<file path="config.mk">
export PLATFORM = asap7
export DESIGN_NAME = led_sequencer_ctrl
export DESIGN_NICKNAME = d
export VERILOG_FILES = /design/src/rtl/led_sequencer_ctrl.sv
export SDC_FILE = /design/constraint.sdc
export NUM_CORES = 1
export LEC_CHECK = 0
export BUFFER_PORTS_ARGS = -buffer_cell BUFx3_ASAP7_75t_R
export CORE_ASPECT_RATIO = 1.75
export CORE_UTILIZATION = 45
export CORNER = TC
export CTS_BUF_LIST = BUFx2_ASAP7_75t_R
export DETAILED_ROUTE_END_ITERATION = 8
export HOLD_SLACK_MARGIN = 10.0
export PLACE_DENSITY_LB_ADDON = 0.08
export SYNTH_ARGS = -nofsm -noshare
export SYNTH_HDL_FRONTEND = slang
export SYNTH_SLANG_ARGS = --single-unit
export TNS_END_PERCENT = 50
</file>
<file path="constraint.sdc">
# times in ps, capacitances in fF
create_clock -name CLK -period 705 [get_ports CLK]
set_input_delay 141 -clock CLK [delete_from_list [all_inputs] [get_ports CLK]]
set_output_delay 141 -clock CLK [all_outputs]
set_load 1 [all_outputs]
</file>
<file path="src/rtl/led_sequencer_ctrl.sv">
// Command-driven LED sequencer: accepts one command (IDLE only), then updates LED once per prescaler tick.
// First update P cycles after the first RUN cycle; cmd_ready is low outside IDLE so the source holds its command.
module led_sequencer_ctrl #(
  parameter int WIDTH = 8,
  parameter int CNTW  = 32,
  parameter int STEPW = 16
) (
  input  logic             CLK,
  input  logic             RST,
  input  logic             cmd_valid,
  output logic             cmd_ready,
  input  logic [1:0]       cmd_mode,
  input  logic [CNTW-1:0]  cmd_period,
  input  logic [STEPW-1:0] cmd_steps,
  input  logic [WIDTH-1:0] cmd_init,
  input  logic             abort,
  output logic [WIDTH-1:0] LED,
  output logic             tick,
  output logic             busy,
  output logic             done
);

  localparam logic [1:0] ST_IDLE = 2'd0;
  localparam logic [1:0] ST_RUN  = 2'd1;
  localparam logic [1:0] ST_DONE = 2'd2;

  localparam logic [1:0] MODE_COUNT = 2'd0;
  localparam logic [1:0] MODE_SHIFT = 2'd1;
  localparam logic [1:0] MODE_BLINK = 2'd2;

  logic [1:0]       state_q, state_d;
  logic [1:0]       mode_q, mode_d;
  logic [CNTW-1:0]  period_q, period_d;
  logic [CNTW-1:0]  count_q, count_d;
  logic [STEPW-1:0] steps_q, steps_d;
  logic [STEPW-1:0] step_cnt_q, step_cnt_d;
  logic [WIDTH-1:0] led_q, led_d;
  logic             tick_q, tick_d;

  logic [WIDTH-1:0] led_next;
  logic             wrap;
  logic             last_step;

  assign wrap      = (count_q == period_q - CNTW'(1));
  assign last_step = (steps_q != '0) && (step_cnt_q + STEPW'(1) == steps_q);

  always_comb begin
    led_next = led_q;
    unique case (mode_q)
      MODE_COUNT: led_next = led_q + WIDTH'(1);
      // An all-zero pattern has nothing to rotate, so seed it with bit 0.
      MODE_SHIFT: led_next = (led_q == '0) ? WIDTH'(1) : {led_q[WIDTH-2:0], led_q[WIDTH-1]};
      MODE_BLINK: led_next = ~led_q;
      default:    led_next = led_q;
    endcase
  end

  always_comb begin
    state_d    = state_q;
    mode_d     = mode_q;
    period_d   = period_q;
    count_d    = count_q;
    steps_d    = steps_q;
    step_cnt_d = step_cnt_q;
    led_d      = led_q;
    tick_d     = 1'b0;
    unique case (state_q)
      ST_IDLE: begin
        if (cmd_valid) begin
          mode_d     = cmd_mode;
          period_d   = (cmd_period == '0) ? CNTW'(1) : cmd_period;
          steps_d    = cmd_steps;
          led_d      = cmd_init;
          count_d    = '0;
          step_cnt_d = '0;
          state_d    = ST_RUN;
        end
      end
      ST_RUN: begin
        // Abort takes priority over a tick landing on the same edge.
        if (abort) begin
          state_d = ST_IDLE;
        end else if (wrap) begin
          count_d    = '0;
          tick_d     = 1'b1;
          led_d      = led_next;
          step_cnt_d = step_cnt_q + STEPW'(1);
          if (last_step) begin
            state_d = ST_DONE;
          end
        end else begin
          count_d = count_q + CNTW'(1);
        end
      end
      ST_DONE: state_d = ST_IDLE;
      default: state_d = ST_IDLE;
    endcase
  end

  always_ff @(posedge CLK) begin
    if (RST) begin
      state_q    <= ST_IDLE;
      mode_q     <= MODE_COUNT;
      period_q   <= CNTW'(1);
      count_q    <= '0;
      steps_q    <= '0;
      step_cnt_q <= '0;
      led_q      <= '0;
      tick_q     <= 1'b0;
    end else begin
      state_q    <= state_d;
      mode_q     <= mode_d;
      period_q   <= period_d;
      count_q    <= count_d;
      steps_q    <= steps_d;
      step_cnt_q <= step_cnt_d;
      led_q      <= led_d;
      tick_q     <= tick_d;
    end
  end

  assign LED       = led_q;
  assign tick      = tick_q;
  assign busy      = (state_q == ST_RUN);
  assign done      = (state_q == ST_DONE);
  assign cmd_ready = (state_q == ST_IDLE);

endmodule

</file>
==> results of run 1 <==
[final timing paths]
check / from / end / depth (start not counted)
hold reg to reg: step_cnt_q[3] / step_cnt_q[3] / 1
setup / recovery: period_q[0] / step_cnt_q[8] / 9
setup reg to reg: period_q[0] / step_cnt_q[8] / 9
hold / removal: step_cnt_q[3] / step_cnt_q[3] / 1
[registers in the layout (all words and copies together), names as in the netlist]
name,cells
count_q,32
mode_q,2
step_cnt_q,16
tick,1
steps_q,16
LED,8
state_q,2
period_q,32
[layer usage]
| layer | part of all wire | track usage | up-vias |
|---|---|---|---|
| M7 | 0 | 0 | - |
| M6 | 0 | 0 | 0 |
| M5 | 0.039 | 0.0338 | 2 |
| M4 | 0.051 | 0.0213 | 64 |
| M3 | 0.56 | 0.221 | 330 |
| M2 | 0.35 | 0.184 | 4037 |
| M1 | - | - | 2910 |
[cells in the mapped netlist]
library cell / count / share of area
AND2x2: 23 / 0.020
AND3x1: 53 / 0.046
AND3x2: 1 / 0.0010
AND4x1: 29 / 0.029
AND5x1: 12 / 0.014
AO211x2: 3 / 0.0070
AO21x1: 42 / 0.037
AO221x1: 2 / 0.0029
AO222x2: 1 / 0.0017
AO22x1: 1 / 0.0013
AO32x1: 4 / 0.0046
AOI21x1: 9 / 0.010
AOI22x1: 1 / 0.0014
BUFx2: 44 / 0.032
BUFx3: 1 / 0.00087
DFFHQNx1: 109 / 0.32
INVx1: 44 / 0.019
INVx2: 1 / 0.00058
MAJx2: 2 / 0.0026
NAND2x1: 88 / 0.077
NAND3x1: 3 / 0.0048
NOR2x1: 27 / 0.023
NOR3x1: 2 / 0.0032
OA211x2: 63 / 0.073
OA21x2: 15 / 0.015
OA22x2: 2 / 0.0029
OAI21x1: 21 / 0.024
OAI22x1: 4 / 0.0058
OR2x2: 27 / 0.023
OR3x1: 41 / 0.036
OR4x1: 22 / 0.022
OR5x1: 16 / 0.019
XNOR2x1: 1 / 0.0017
XNOR2x2: 53 / 0.085
XOR2x2: 23 / 0.037
[power by group]
group          internal, uW  switching, uW  total [uW]
registers               192           15.5         208
logic                  56.4           45.3         102
clock network          17.2           64.9        82.2
total                   266            126         392
[stage by stage]
step / instances / power [uW] / util / hold WS [ps]
floorplan: 790 / 297 / - / 56.7
global placement: 964 / 316 / 0.495 / 58.3
detailed placement: 964 / 317 / 0.495 / 59.3
CTS: 980 / 392 / 0.500 / 58.5
global route: 980 / 402 / 0.500 / 62.4
finish: 980 / 392 / 0.500 / 58.3
[worst register-to-register path: stages, from the launching register on]
cell	delay, ps
DFFHQNx1	83
AND5x1	84
AND4x1	66
XNOR2x2	44
OR5x1	45
OR4x1	38
OR5x1	68
AO21x1	62
AND2x2	69
AO32x1	55
[cells by family (layout without fill, tap and decap cells)]
logic type | Yosys count | count (layout) | synth area share
fa+ha+maj | 2 | 2 | 0.00261
flops | 109 | 109 | 0.316
buf+inv | 90 | 136 | 0.0525
compound gates | 168 | 168 | 0.187
xor+xnor | 77 | 77 | 0.123
simple gates | 344 | 344 | 0.319
[layout make-up]
type | instances | area [um2] | share of cell area
Multi-Input combinational cell | 591 | 63.5 | 0.581
Clock inverter | 7 | 0.525 | 0.00481
Sequential cell | 109 | 31.8 | 0.291
Timing Repair Buffer | 75 | 6.56 | 0.0601
Clock buffer | 9 | 0.656 | 0.00601
Inverter | 45 | 2.00 | 0.0183
Tap cell | 144 | 4.20 | 0.0384
==> reports/metrics.yaml, run 1 <==
logic_synthesis:
  avgSynthCellArea_um2: 0.127
  syn_area_um2: 101
  netlist_instances: 790
  synth_nets: 852
  yosys_warnings: 1
  synth_cell_type_count: 35
  ys_seq_elements: 109
  ys_seq_area_frac: 0.316
setup_path:
  crit_type: "reg -> reg"
  worstPathCellList: "AND5x1 > AND4x1 > XNOR2x2 > OR5x1 > OR4x1 > OR5x1 > AO21x1 > AND2x2 > AO32x1"
  cp_slowest_stage_delay_ps: 83
  start_kind: "flip-flop"
  cpLargestDelayFamily: "simple AND/OR/NAND/NOR gates"
  regToRegSetupSlack_ps: 95
  slowest_stage: "AND5x1"
  cp_data_arrival_time_ps: 687
  crit_top_cell: "OR5x1"
  cp_max_fo: 26
  required_ps: 782
  worstSetupEndpointType: "flip-flop"
  worst-path-buf-inv: 0
die:
  die_h_um: 21.8
  start_util: 0.461
  core-area_um2: 218
  die_area_um2: 290
  ios: 74
  rows: 72
  die_x_um: 13.3
placed_design:
  gp_congestion: 0.565
  dpl_cell_area_um2: 108
  place_ws_ps: 106
  dp_hpwl_um: 1780
  port_buffers: 73
drt:
  wl_m2_um: 797
  drtAntennaViolNets: 0
  wl_per_cell_um: 2.33
  drcViolationCount: 0
  firstDrtPassIters: 4
  route.m3.wl_um: 1280
  vias: 7343
  m4_length_um: 117
  dr.first_iter.drc_count: 139
  routed_via_density: 7.49
  wirelength_um: 2290
timing:
  clock_skew_ps: 9.07
  layout_worst_path_cycle_share: 0.866
  fin_crit_ps: 610
  setup_viol: 0
  hold_viol: 0
  worst_pin_slew_ps: 234
  max_freq_mhz: 1640
  rsz0062_at_grt: "false"
  finalSetupTns_ps: 0
  slew_headroom: 0.268
  maxSlewViolCount: 0
  finalWorstSetupSlack_ps: 94.7
cts:
  path_clk_slew_ps: 54
  cts_setup_buffers: 0
  cts_resized: 0
  clkSinkCount: 109
  root_buffer: "BUFx2"
  postCtsHoldBufs: 0
  numCtsBuffers: 9
  clkLatencyLatePin_ps: 78
  htreeDepth: 3
  clock_path_buffers: 2
  cts_tree: "done"
finish:
  final_nets: 893
  syn_to_final_growth_pct: 8.61
  drive_above_1_share: 0.366
  mostFrequentLayoutCells: "DFFHQNx1 (109), NAND2x1 (88), BUFx3 (75)"
  num-fill-cells: 1143
  design_area_um2: 109
  layout_commonest_cell: "DFFHQNx1"
  antenna_cells: 0
power:
  peakVddDrop_mv: 1.97
  power_density_nw_per_um2: 3590
  p_leak_uw: 0.0924
grt:
  gr-usage-all-layers: 0.0957
  grt_pass1_wl_um: 3550
  grt_overflow: 0
  grt_max_degree: 72
  grt_pass1_vias: 6949
hold_path:
  hp-class: "reg -> reg"
job:
  drv.max_cap_violation_count: 0
outcome:
  outcome: "finished clean"
Power figures use the tool's default switching activity.
==> run 2, diff against run 1 <==
--- a/config.mk
+++ b/config.mk
@@ -9,7 +9,6 @@
 export CORE_ASPECT_RATIO = 1.75
 export CORE_UTILIZATION = 45
 export CORNER = TC
-export CTS_BUF_LIST = BUFx2_ASAP7_75t_R
 export DETAILED_ROUTE_END_ITERATION = 8
 export HOLD_SLACK_MARGIN = 10.0
 export PLACE_DENSITY_LB_ADDON = 0.08
==> run 2 against run 1 <==
First-iteration DRC count increased by 22%. Fmax shrank 0.22%. Largest cell class unchanged. Largest power group unchanged. Register-to-register slack about the same. Worst hold slack better by 0.28 ps. Die area unchanged. Critical endpoint unchanged.
==> reports/metrics.yaml, run 2 (synthesis gave the netlist of run 1 again) <==
timing:
  max_freq_mhz: 1630
  rsz0062_at_grt: "false"
  setup_viol: 0
  hold_viol: 0
  fin_crit_ps: 612
  maxSlewViolCount: 0
  worst_pin_slew_ps: 217
  hold_ws_ps: 58.6
  clock_skew_ps: 5.51
  layout_worst_path_cycle_share: 0.868
  finalSetupTns_ps: 0
  slew_headroom: 0.323
setup_path:
  required_ps: 772
  cpLargestDelayFamily: "simple AND/OR/NAND/NOR gates"
  worstSetupEndpointType: "flip-flop"
  cp_max_fo: 26
  slowest_stage: "AND5x1"
  worst-path-buf-inv: 0
  cp_slowest_stage_delay_ps: 83
  start_kind: "flip-flop"
  worstPathCellList: "AND5x1 > AND4x1 > XNOR2x2 > OR5x1 > OR4x1 > OR5x1 > AO21x1 > AND2x2 > AO32x1"
  cp.depth: 9
  rr_worst_depth: 9
  crit_type: "reg -> reg"
  crit_top_cell: "OR5x1"
  cp_data_arrival_time_ps: 678
finish:
  final_nets: 893
  largestRegisters: "count_q (32), period_q (32)"
  syn_to_final_growth_pct: 9.48
  antenna_cells: 0
  drive_above_1_share: 0.366
  layout_commonest_cell: "DFFHQNx1"
  num-fill-cells: 1137
  mostFrequentLayoutCells: "DFFHQNx1 (109), NAND2x1 (88), BUFx3 (75)"
die:
  die_h_um: 21.8
  die_x_um: 13.3
  start_util: 0.461
  die_area_um2: 290
  rows: 72
  ios: 74
  core-area_um2: 218
placed_design:
  gp_congestion: 0.565
  port_buffers: 73
  dp_hpwl_um: 1780
cts:
  cts_setup_buffers: 0
  htreeDepth: 3
  clkSinkCount: 109
  postCtsHoldBufs: 0
  root_buffer: "BUFx4"
  cts_tree: "done"
  numCtsBuffers: 9
  clock_path_buffers: 2
  cts_resized: 0
  clkLatencyLatePin_ps: 70
  path_clk_slew_ps: 33
power:
  power_density_nw_per_um2: 3860
  peakVddDrop_mv: 2.13
  p_leak_uw: 0.0939
grt:
  gr-usage-all-layers: 0.0958
  grt_pass1_wl_um: 3550
  grt_overflow: 0
  grt_pass1_vias: 6954
  grt_max_degree: 72
drt:
  wl_m2_um: 797
  firstDrtPassIters: 4
  wirelength_um: 2290
  route.m3.wl_um: 1270
  vias: 7312
  routed_via_density: 7.46
  m4_length_um: 129
  dr.first_iter.drc_count: 170
  drcViolationCount: 0
  drtAntennaViolNets: 0
  wl_per_cell_um: 2.33
hold_path:
  hp-class: "reg -> reg"
  whs_path_depth: 1
outcome:
  outcome: "finished clean"
job:
  drv.max_cap_violation_count: 0
-- run 2: final timing paths --
path,start,endpoint,slack [ps]
max,period_q[0],step_cnt_q[8],93
min reg2reg,step_cnt_q[3],step_cnt_q[3],59
max reg2reg,period_q[0],step_cnt_q[8],93
min,step_cnt_q[3],step_cnt_q[3],59
-- run 2: final cells by class --
cell class	count	area [um2]	share of cell area
Multi-Input combinational cell	591	63.5	0.577
Sequential cell	109	31.8	0.289
Timing Repair Buffer	75	6.56	0.0596
Tap cell	144	4.20	0.0381
Inverter	45	2.00	0.0181
Clock buffer	13	1.79	0.0163
Clock inverter	3	0.262	0.00238
-- run 2: per-layer routing --
layer  up-vias  global-route usage
M4          67              0.0209
M7           -                   0
M6           0                   0
M5           2              0.0347
M3         360               0.221
M2        3973               0.184
M1        2910                   -
-- run 2: power by group --
group          switching [uW]  internal [uW]
clock network            65.0           50.5
logic                    45.2           56.2
registers                15.5            193
total                     126            299
-- run 2: per-stage QoR --
step	setup slack (ps)	instance area, um2	power (uW)	std cells	utilization
after floorplan	168	101	297	790	-
after global placement	113	108	316	964	0.495
after detailed placement	106	108	317	964	0.495
after CTS	101	110	426	980	0.504
after global routing	81.1	110	436	980	0.504
final	93.3	110	425	980	0.504
==> run 3, diff against run 2 <==
==> constraint.sdc (replaced) <==
# times in ps, capacitances in fF
create_clock -name CLK -period 714 [get_ports CLK]
set_input_delay 142.8 -clock CLK [delete_from_list [all_inputs] [get_ports CLK]]
set_output_delay 142.8 -clock CLK [all_outputs]
set_load 1 [all_outputs]
==> run 3 against run 2 <==
Worst hold slack better by 0.26 ps. Clock skew about the same. Sequential cell count unchanged. Critical path depth unchanged. Fmax up 0.91%. Combinational power about the same. Final cell count up 0.10%. Via count up 0.49%. Register-to-register slack better by 14 ps. Global-route usage down 0.11 points. Clock power up 8%. First-iteration DRC count up 11%.
==> reports/metrics.yaml, run 3 (synthesis gave the netlist of run 1 again) <==
outcome:
  outcome: "finished clean"
timing:
  finalSetupTns_ps: 0
  hold_viol: 0
  worst_pin_slew_ps: 219
  clock_skew_ps: 5.49
  fin_crit_ps: 606
  maxSlewViolCount: 0
  max_freq_mhz: 1650
  setup_viol: 0
  layout_worst_path_cycle_share: 0.849
  slew_headroom: 0.316
  rsz0062_at_grt: "false"
die:
  die_area_um2: 290
  die_x_um: 13.3
  core-area_um2: 218
  ios: 74
  rows: 72
  die_h_um: 21.8
  start_util: 0.461
placed_design:
  gp_congestion: 0.565
  port_buffers: 73
  dp_hpwl_um: 1780
power:
  peakVddDrop_mv: 1.78
  switching_power_uw: 125
  power.share.switching: 0.291
  p_leak_uw: 0.0945
  finalPower_uw: 431
  power_frac_comb: 0.233
  pwr-share-seq: 0.477
  power_density_nw_per_um2: 3890
  internal-power_uw: 305
  clkPwrFrac: 0.290
finish:
  final_nets: 894
  multi_input_area_um2: 63.5
  drive_above_1_share: 0.367
  syn_to_final_growth_pct: 10.1
  num-fill-cells: 1156
  layout_commonest_cell: "DFFHQNx1"
  register_area_um2: 31.8
  mostFrequentLayoutCells: "DFFHQNx1 (109), NAND2x1 (88), BUFx3 (76)"
  largestRegisters: "count_q (32), period_q (32)"
  antenna_cells: 0
cts:
  path_clk_slew_ps: 32
  clkLatencyLatePin_ps: 71
  cts_setup_buffers: 0
  clock_path_buffers: 2
  root_buffer: "BUFx4"
  clkSinkCount: 109
  cts_tree: "done"
  cts_resized: 0
  numCtsBuffers: 9
  postCtsHoldBufs: 0
  htreeDepth: 3
setup_path:
  worst-path-buf-inv: 0
  crit_top_cell: "OR5x1"
  cp_data_arrival_time_ps: 674
  crit_type: "reg -> reg"
  worstSetupEndpointType: "flip-flop"
  slowest_stage: "AND5x1"
  required_ps: 782
  start_kind: "flip-flop"
  cp_max_fo: 26
  cp_slowest_stage_delay_ps: 83
  cpLargestDelayFamily: "simple AND/OR/NAND/NOR gates"
  worstPathCellList: "AND5x1 > AND4x1 > XNOR2x2 > OR5x1 > OR4x1 > OR5x1 > AO21x1 > AND2x2 > AO32x1"
drt:
  wirelength_um: 2280
  routed_via_density: 7.49
  drtAntennaViolNets: 0
  vias: 7348
  firstDrtPassIters: 4
  m4_length_um: 145
  dr.first_iter.drc_count: 189
  route.m3.wl_um: 1270
  wl_m2_um: 785
  wl_per_cell_um: 2.32
  drcViolationCount: 0
grt:
  grt_pass1_vias: 7033
  grt_pass1_wl_um: 3520
  grt_overflow: 0
  grt_max_degree: 62
  gr-usage-all-layers: 0.0947
hold_path:
  hp-class: "reg -> reg"
job:
  drv.max_cap_violation_count: 0
==> run 3: cell types whose count changed in the layout (fill, tap and decap cells not counted), sizes merged <==
| cell | delta |
|---|---|
| CKINVDC | +1 |
==> run 3: metrics by stage <==
| stage | hold WS [ps] | cell area [um2] | util | cells | worst slack, ps |
|---|---|---|---|---|---|
| after floorplan | 56.7 | 101 | - | 790 | 176 |
| after global placement | 58.4 | 108 | 0.495 | 965 | 123 |
| after detailed placement | 59.3 | 108 | 0.495 | 965 | 114 |
| after CTS | 58.9 | 111 | 0.507 | 981 | 110 |
| after global routing | 62.2 | 111 | 0.507 | 981 | 93.9 |
| final | 58.8 | 111 | 0.507 | 981 | 108 |
==> run 3: path summary, 6_finish.rpt <==
kind,cells after the start,start,end,slack (ps)
setup / recovery,9,period_q[0],step_cnt_q[8],108
hold / removal,1,step_cnt_q[3],step_cnt_q[3],59
setup reg to reg,9,period_q[0],step_cnt_q[8],108
hold reg to reg,1,step_cnt_q[3],step_cnt_q[3],59
==> run 3: cell type report <==
| class | instances | area share |
|---|---|---|
| Multi-Input combinational cell | 591 | 0.574 |
| Sequential cell | 109 | 0.287 |
| Timing Repair Buffer | 76 | 0.0601 |
| Tap cell | 144 | 0.0379 |
| Clock buffer | 12 | 0.0180 |
| Inverter | 45 | 0.0180 |
| Clock inverter | 4 | 0.00514 |
==> run 3: power by group through the flow <==
stage | clock network (uW) | logic, uW | registers [uW]
3_5_place_dp | 0 | 99.8 | 213
5_1_grt | 132 | 104 | 206
2_1_floorplan | 0 | 85.6 | 208
4_1_cts | 127 | 100 | 206
6_report | 125 | 100 | 206
3_3_place_gp | 0 | 99.1 | 213
==> run 3: per-layer routing <==
metal / vias to the layer above / share of wire / global-route usage
M1: 2912 / - / -
M2: 4069 / 0.34 / 0.183
M3: 308 / 0.56 / 0.220
M4: 59 / 0.064 / 0.0231
M5: 0 / 0.034 / 0.0294
M6: 0 / 0 / 0
M7: - / 0 / 0
